==> src/rtl/mult_pipe.sv <==
// mult_pipe: fully pipelined RISC-V M-extension multiplier (MUL, MULH, MULHSU, MULHU).
//
// Each operand is extended to 2*XLEN bits, and each stage then retires
// BPS = 2*XLEN/STAGES multiplier bits as one partial product folded into a
// running accumulator. Stage 0 does its step on the way into its register, so
// an operation accepted on edge N is in the last register after edge N+STAGES-1.
// The result mux reads only that last register; there is no adder after it.
// STAGES must divide 2*XLEN, and STAGES >= 2.
//
// Ports:
//   clock      - rising-edge clock
//   reset      - asynchronous, active-low reset
//   flush      - synchronous squash of every in-flight operation
//   in_valid   - operation offered           in_ready   - stage 0 can take it
//   in_func    - 00 MUL, 01 MULH, 10 MULHSU, 11 MULHU
//   in_a/in_b  - rs1 / rs2 operands          in_tag     - destination tag
//   out_valid  - result in final stage       out_ready  - consumer takes it
//   out_result - selected product half       out_tag    - tag of that result
//   occupancy  - number of valid stages
module mult_pipe #(
  parameter int XLEN   = 32,
  parameter int STAGES = 4,
  parameter int TAG_W  = 6
) (
  input  logic                         clock,
  input  logic                         reset,
  input  logic                         flush,
  input  logic                         in_valid,
  output logic                         in_ready,
  input  logic [1:0]                   in_func,
  input  logic [XLEN-1:0]              in_a,
  input  logic [XLEN-1:0]              in_b,
  input  logic [TAG_W-1:0]             in_tag,
  output logic                         out_valid,
  input  logic                         out_ready,
  output logic [XLEN-1:0]              out_result,
  output logic [TAG_W-1:0]             out_tag,
  output logic [$clog2(STAGES+1)-1:0]  occupancy
);

  localparam int DW  = 2 * XLEN;
  localparam int BPS = DW / STAGES;
  localparam int OW  = $clog2(STAGES + 1);

  localparam logic [1:0] FN_MUL    = 2'b00;
  localparam logic [1:0] FN_MULH   = 2'b01;
  localparam logic [1:0] FN_MULHSU = 2'b10;

  logic [STAGES-1:0] v_q;
  logic [STAGES-1:0] adv;
  logic [STAGES-1:0] load;
  logic              a_signed;
  logic              b_signed;
  logic [DW-1:0]     ext_a;
  logic [DW-1:0]     ext_b;
  logic              in_xfer;
  logic              out_xfer;

  // MUL takes the low half, which is the same for any extension, so it
  // shares the zero-extended path with MULHU.
  assign a_signed = (in_func == FN_MULH) || (in_func == FN_MULHSU);
  assign b_signed = (in_func == FN_MULH);
  assign ext_a    = {{XLEN{a_signed & in_a[XLEN-1]}}, in_a};
  assign ext_b    = {{XLEN{b_signed & in_b[XLEN-1]}}, in_b};

  // A valid stage moves on when the consumer is ready or when any later
  // stage is empty (bubbles collapse). The mask selects the stages above k;
  // for the last stage it is empty, leaving just out_ready.
  always_comb begin
    adv = '0;
    for (int k = 0; k < STAGES; k++) begin
      adv[k] = v_q[k] & (out_ready | ~&(v_q | ~({STAGES{1'b1}} << (k + 1))));
    end
  end

  assign load     = ~v_q | adv;
  assign in_ready = load[0];
  assign in_xfer  = in_valid & in_ready;
  assign out_xfer = adv[STAGES-1];

  for (genvar k = 0; k < STAGES; k++) begin : g_stage
    // Multiplier bits still unconsumed on entry to this stage.
    localparam int RW = DW - k * BPS;

    logic             s_valid;
    logic [1:0]       s_func;
    logic [TAG_W-1:0] s_tag;
    logic [DW-1:0]    s_mcand;
    logic [DW-1:0]    s_acc;
    logic [RW-1:0]    s_mplier;
    logic [DW-1:0]    acc_d;

    logic             valid_q;
    logic [1:0]       func_q;
    logic [TAG_W-1:0] tag_q;
    logic [DW-1:0]    acc_q;

    if (k == 0) begin : g_src
      assign s_valid  = in_valid;
      assign s_func   = in_func;
      assign s_tag    = in_tag;
      assign s_mcand  = ext_a;
      assign s_mplier = ext_b;
      assign s_acc    = '0;
    end else begin : g_src
      assign s_valid  = adv[k-1];
      assign s_func   = g_stage[k-1].func_q;
      assign s_tag    = g_stage[k-1].tag_q;
      assign s_mcand  = g_stage[k-1].g_carry.mcand_q;
      assign s_mplier = g_stage[k-1].g_carry.mplier_q;
      assign s_acc    = g_stage[k-1].acc_q;
    end

    // Wrap-around modulo 2^DW gives the correct two's-complement product.
    assign acc_d  = s_acc + DW'(s_mplier[BPS-1:0]) * s_mcand;
    assign v_q[k] = valid_q;

    always_ff @(posedge clock or negedge reset) begin
      if (!reset) begin
        valid_q <= 1'b0;
        func_q  <= '0;
        tag_q   <= '0;
        acc_q   <= '0;
      end else begin
        if (flush) begin
          valid_q <= 1'b0;
        end else if (load[k]) begin
          valid_q <= s_valid;
        end
        if (load[k]) begin
          func_q <= s_func;
          tag_q  <= s_tag;
          acc_q  <= acc_d;
        end
      end
    end

    // The last stage has consumed every multiplier bit, so only earlier
    // stages carry the shifted operands forward.
    if (k < STAGES - 1) begin : g_carry
      logic [DW-1:0]     mcand_q;
      logic [RW-BPS-1:0] mplier_q;

      always_ff @(posedge clock or negedge reset) begin
        if (!reset) begin
          mcand_q  <= '0;
          mplier_q <= '0;
        end else if (load[k]) begin
          mcand_q  <= {s_mcand[DW-BPS-1:0], {BPS{1'b0}}};
          mplier_q <= s_mplier[RW-1:BPS];
        end
      end
    end
  end

  assign out_valid  = v_q[STAGES-1];
  assign out_tag    = g_stage[STAGES-1].tag_q;
  assign out_result = (g_stage[STAGES-1].func_q == FN_MUL) ?
                      g_stage[STAGES-1].acc_q[XLEN-1:0] :
                      g_stage[STAGES-1].acc_q[DW-1:XLEN];

  always_ff @(posedge clock or negedge reset) begin
    if (!reset) begin
      occupancy <= '0;
    end else if (flush) begin
      occupancy <= '0;
    end else if (in_xfer && !out_xfer) begin
      occupancy <= occupancy + OW'(1);
    end else if (out_xfer && !in_xfer) begin
      occupancy <= occupancy - OW'(1);
    end
  end

endmodule

==> config.mk <==
export PLATFORM = asap7
export DESIGN_NAME = mult_pipe
export DESIGN_NICKNAME = d
export VERILOG_FILES = /design/src/rtl/mult_pipe.sv
export SDC_FILE = /design/constraint.sdc
export NUM_CORES = 2
export LEC_CHECK = 0
export BUFFER_PORTS_ARGS = -buffer_cell BUFx2_ASAP7_75t_R
export CORE_MARGIN = 3
export CORE_UTILIZATION = 50
export CORNER = BC
export CTS_BUF_LIST = BUFx2_ASAP7_75t_R
export DETAILED_ROUTE_END_ITERATION = 8
export GPL_TIMING_DRIVEN = 0
export PLACE_DENSITY = 0.8
export SLEW_MARGIN = 20
export SYNTH_ARGS = -nofsm -noshare
export SYNTH_HDL_FRONTEND = slang
export SYNTH_SLANG_ARGS = --single-unit
==> constraint.sdc <==
# times in ps, capacitances in fF
create_clock -name clock -period 2020 [get_ports clock]
set_input_delay 404 -clock clock [delete_from_list [all_inputs] [get_ports clock]]
set_output_delay 404 -clock clock [all_outputs]
set_load 1 [all_outputs]
# Word-level counts from Yosys, hierarchy flattened
# Cells that the tools add are included.
[op_classes]
n_addsub = 5
eq_ne = 2
muxes = 12
n_reduce_logical = 16
n_mul = 4
bitwise = 12
[ops]
columns = ["cell", "count"]
rows = [
  ["64-bit adder", 3],
  ["17-bit by 33-bit multiplier with 50-bit output", 1],
  ["16-bit by 48-bit multiplier with 48-bit output", 1],
  ["16-bit by 32-bit multiplier with 32-bit output", 1],
  ["32-bit 2-to-1 mux", 1],
  ["1-bit by 16-bit multiplier with 16-bit output", 1],
  ["3-bit 2-to-1 mux", 3],
  ["1-bit 2-to-1 mux", 8],
  ["2-bit nonzero test", 4],
  ["1-bit AND", 7],
  ["1-bit zero test", 5],
  ["4-bit inverter", 1],
  ["4-bit OR", 1],
  ["3-bit by 1-bit adder with 3-bit output (second input constant)", 1],
  ["1-bit OR", 3],
  ["3-bit AND reduction", 1],
  ["3-bit nonzero test", 1],
  ["3-bit by 1-bit subtractor with 3-bit output (second input constant)", 1],
  ["2-bit by 1-bit equality test with 1-bit output (second input constant)", 1],
  ["2-bit equality test (second input constant)", 1],
  ["1-bit logical AND", 2],
  ["2-bit zero test", 1],
  ["2-bit AND reduction", 1],
  ["1-bit logical OR", 1],
]
[word_totals]
input_bits = 77
output_inout_bits = 43
ff_bits = 395
wordCells = 74

# Logic depth before layout (Yosys ltp)
[depth]
depth_word = 11
depth_mapped = 37
mapped_depth_nobuf = 33

# Worst setup path after synthesis
# Ideal clock, no wire load.
[synth_timing]
kind = "input -> register"
start = "input port in_b[7]"
end = "register g_stage[0].acc_q[46]"
arrival_time_ps = 1063.6
setup_slack_ps = 941.7
stages = 26
required_time_ps = 2005.3
setup_time_ps = 14.7
cell_sequence = "BUFx2 > BUFx2 > BUFx2 > AND2x2 > FAx1 > INVx1 > FAx1 > NOR3x2 > FAx1 > NOR2x1 > FAx1 > OR2x2 > AND3x1 > OA31x2 > OR5x1 > OA31x2 > OA211x2 > OA31x2 > OR4x1 > NAND3x1 > AOI21x1 > OA21x2 > AO22x1 > AO221x1 > XNOR2x1 > OA21x2"
[synth_between]
elab_chain_cells = 1
[synth_rtl]
columns = ["element", "line_no", "source"]
rows = [
  ["start: declaration", "32", "input logic [XLEN-1:0] in_b,"],
  ["17-bit by 33-bit multiplier with 50-bit output", "115", "assign acc_d = s_acc + DW'(s_mplier[BPS-1:0]) * s_mcand;"],
  ["end signal: assignment", "123", "acc_q <= '0;"],
  ["end signal: assignment", "133", "acc_q <= acc_d;"],
  ["end: declaration", "96", "logic [DW-1:0] acc_q;"],
]
# Every way passes these cells.
# A chain may end at the register's enable or synchronous reset.

# Final worst setup path
# Ends and elaborated chain as after synthesis.

==> results.yml <==
outcome:
  status: "finished, final reports clean"
finish:
  regArea_um2: 144
  antenna_cells: 0
  nFillCells: 8804
  final_common_cell: "INVx1"
  mostFrequentLayoutCells: "INVx1, FAx1, NOR2x1"
  layout-drive-gt1-share: 0.315
  syn2layout_area_growth_pct: 4.77
  multiInputGateArea_um2: 667
  layout.nets: 9759
critical_path:
  cp_max_fo: 10
  cp.required_ps: 2092
  r2r-start: "g_stage[1].g_carry.mplier_q[0]$_DFFE_PN0P_"
  worstPathArrival_ps: 1186
  worstReg2RegEnd: "g_stage[2].acc_q[63]$_DFFE_PN0P_"
  ff2ff_setup_slack_ps: 969
  start_kind: "input port"
  crit_path_end_kind: "flop"
  path_class: "input port to flop"
  critPathSlowestCell: "FAx1"
  reg2reg_depth: 32
  critPathMaxStageDelay_ps: 70
clock_tree:
  cts_tree: "built"
  clkTransAtPathRegs_ps: 19
  cts_buffers: 67
  cts-hold-fix-buffers: 0
  cts.sinks: 381
  h-tree-depth: 3
  cts-resized-gates: 0
  clk_path_buf_depth: 3
  root_buffer: "BUFx2"
  cts_setup_buffers: 0
  clk_latency_ps: 94
yosys:
  avgSynthCellArea_um2: 0.116
  ys_async_sr_fraction: 1.00
  synth_warnings: 1
  synth_area_um2: 932
  synth-seq-cells: 381
  postSynthCellCount: 8015
  synth-seq-area-share: 0.155
  yosys.cell_types.count: 44
  yosys_most_used_dff: "DFFASRHQNx1"
floorplan:
  die_y_um: 49.2
  coreArea_um2: 1850
  initial_core_util: 0.503
  pin_count: 120
  num_rows: 159
  dieArea_um2: 2420
  fp.dieW_um: 49.2
drt:
  drt-total-wl_um: 22800
  drt_iter0_drc: 1868
  drc: 0
  dr.pass1.iters: 5
  avgRoutedWirePerCell_um: 2.53
  ant_nets: 0
  via_per_inst: 7.27
  dr_total_vias: 65444
sta:
  slew_headroom: 0.151
  fin_crit_ps: 1114
  rsz0062_at_grt: "no"
  final-hold-violation-count: 0
  skew_ps: 12.4
  finalCritPeriodShare: 0.552
  setup_viol_count_final: 0
  final.setup.tns_ps: 0
  slew_viol_final: 0
  tightestPinTransition_ps: 272
  max_clock_freq_mhz: 897
min_path:
  min_from: "g_stage[0].func_q[1]$_DFFE_PN0P_"
  min_path_type: "flop to flop"
  hold_path_depth: 1
  holdPathEnd: "g_stage[1].func_q[1]$_DFFE_PN0P_"
global_routing:
  grt_pass1_vias: 62511
  grt_pass1_wl_um: 34900
  grt.overflow.total: 0
  grt_max_degree: 110
  track_usage: 0.113
run:
  maxCapViolations: 0
place:
  gp_congestion: 0.651
  hpwl_um: 19400
  io_buffers: 87
-- sequential cells by signal, indices dropped and copies added, names as in the netlist --
name and count:
g_stage.g_carry.mplier_q 19, g_stage.g_carry.mcand_q 81, occupancy 3, out_tag 6, out_valid 1, g_stage.acc_q 242
g_stage.func_q 8, g_stage.valid_q 3, g_stage.tag_q 18
-- cells by family after synthesis --
| logic type | synth area share |
|---|---|
| compound gates | 0.105 |
| xor+xnor | 0.115 |
| fa+ha+maj | 0.280 |
| buf+inv | 0.130 |
| flops | 0.155 |
| other cells | 0.0000469 |
| simple gates | 0.215 |
-- cell type report --
class                      count  share of cell area
multi-input combinational   5152               0.683
clock inverter                26             0.00176
buffer                       425              0.0319
inverter                    2056              0.0921
timing repair buffer          91             0.00791
sequential                   381               0.148
tap                          398              0.0119
tie                          381              0.0171
clock buffer                  93             0.00694
-- metal layers --
layer	routed length, um	share of wire	global-route usage
M2	6190	0.27	0.237
M3	12000	0.52	0.245
M4	3840	0.17	0.0400
M5	802	0.035	0.0250
M6	10	0.00044	0
M7	8	0.00035	0
-- synth_stat cells, types with 2 or more instances --
cell type,n,share of area
AO32x1,9,0.0011
FAx1,1127,0.25
NAND3x1,10,0.0017
OR5x1,12,0.0015
OA31x2,24,0.0056
XOR2x2,181,0.031
AO21x1,266,0.025
OR2x2,160,0.015
MAJx2,234,0.033
NOR3x2,3,0.00094
XNOR2x2,476,0.082
OA33x2,2,0.00031
AO22x1,13,0.0018
AOI22x1,3,0.00047
AND3x1,130,0.012
OA21x2,161,0.018
OA22x2,14,0.0022
OR4x1,32,0.0035
AND5x1,4,0.00050
BUFx3,5,0.00047
AND2x2,755,0.071
NOR3x1,8,0.0014
AND4x1,20,0.0022
INVx1,2056,0.096
OA211x2,42,0.0053
NAND2x1,225,0.021
AOI221x1,4,0.00088
AOI211x1,10,0.0019
BUFx2,419,0.033
XNOR2x1,9,0.0017
NOR2x1,799,0.075
DFFASRHQNx1,381,0.15
OAI22x1,7,0.0011
OR3x1,98,0.0092
OA222x2,7,0.0013
AO221x1,22,0.0034
AOI21x1,231,0.029
AO31x2,6,0.0015
AO211x2,8,0.0020
OAI21x1,38,0.0048
-- critical path, delay by kind of cell --
family / cells / cell delay, ps
and+or+nand+nor: 8 / 215
xor gates and xnor gates: 1 / 12
adders and majority gates: 4 / 223
AOI/OAI and AO/OA: 9 / 199
buffers and inverters: 5 / 120
-- worst max path at each step --
stage                 start                                to  slack (ps)  cells past startpoint
finish              in_b[7]  g_stage[0].acc_q[46]$_DFFE_PN0P_         906                     27
global route        in_b[7]  g_stage[0].acc_q[46]$_DFFE_PN0P_         892                     27
CTS                 in_b[7]  g_stage[0].acc_q[46]$_DFFE_PN0P_         926                     27
detailed placement  in_b[7]  g_stage[0].acc_q[46]$_DFFE_PN0P_         834                     27
global placement    in_b[7]  g_stage[0].acc_q[46]$_DFFE_PN0P_         849                     27
floorplan           in_b[7]  g_stage[0].acc_q[46]$_DFFE_PN0P_         942                     26
-- metrics by stage --
step | setup slack (ps) | instances | util | instance area, um2 | hold slack (ps)
after floorplan | 942 | 8395 | - | 949 | 37.5
after global placement | 849 | 8880 | 0.522 | 967 | 40.2
after detailed placement | 834 | 8884 | 0.523 | 968 | 40.5
after CTS | 926 | 9003 | 0.527 | 977 | 31.2
after global routing | 892 | 9003 | 0.527 | 977 | 32.5
final | 906 | 9003 | 0.527 | 977 | 33.5
Power is not shown: default switching activity piles up to over one toggle a cycle in this logic, so the estimate is an artifact.
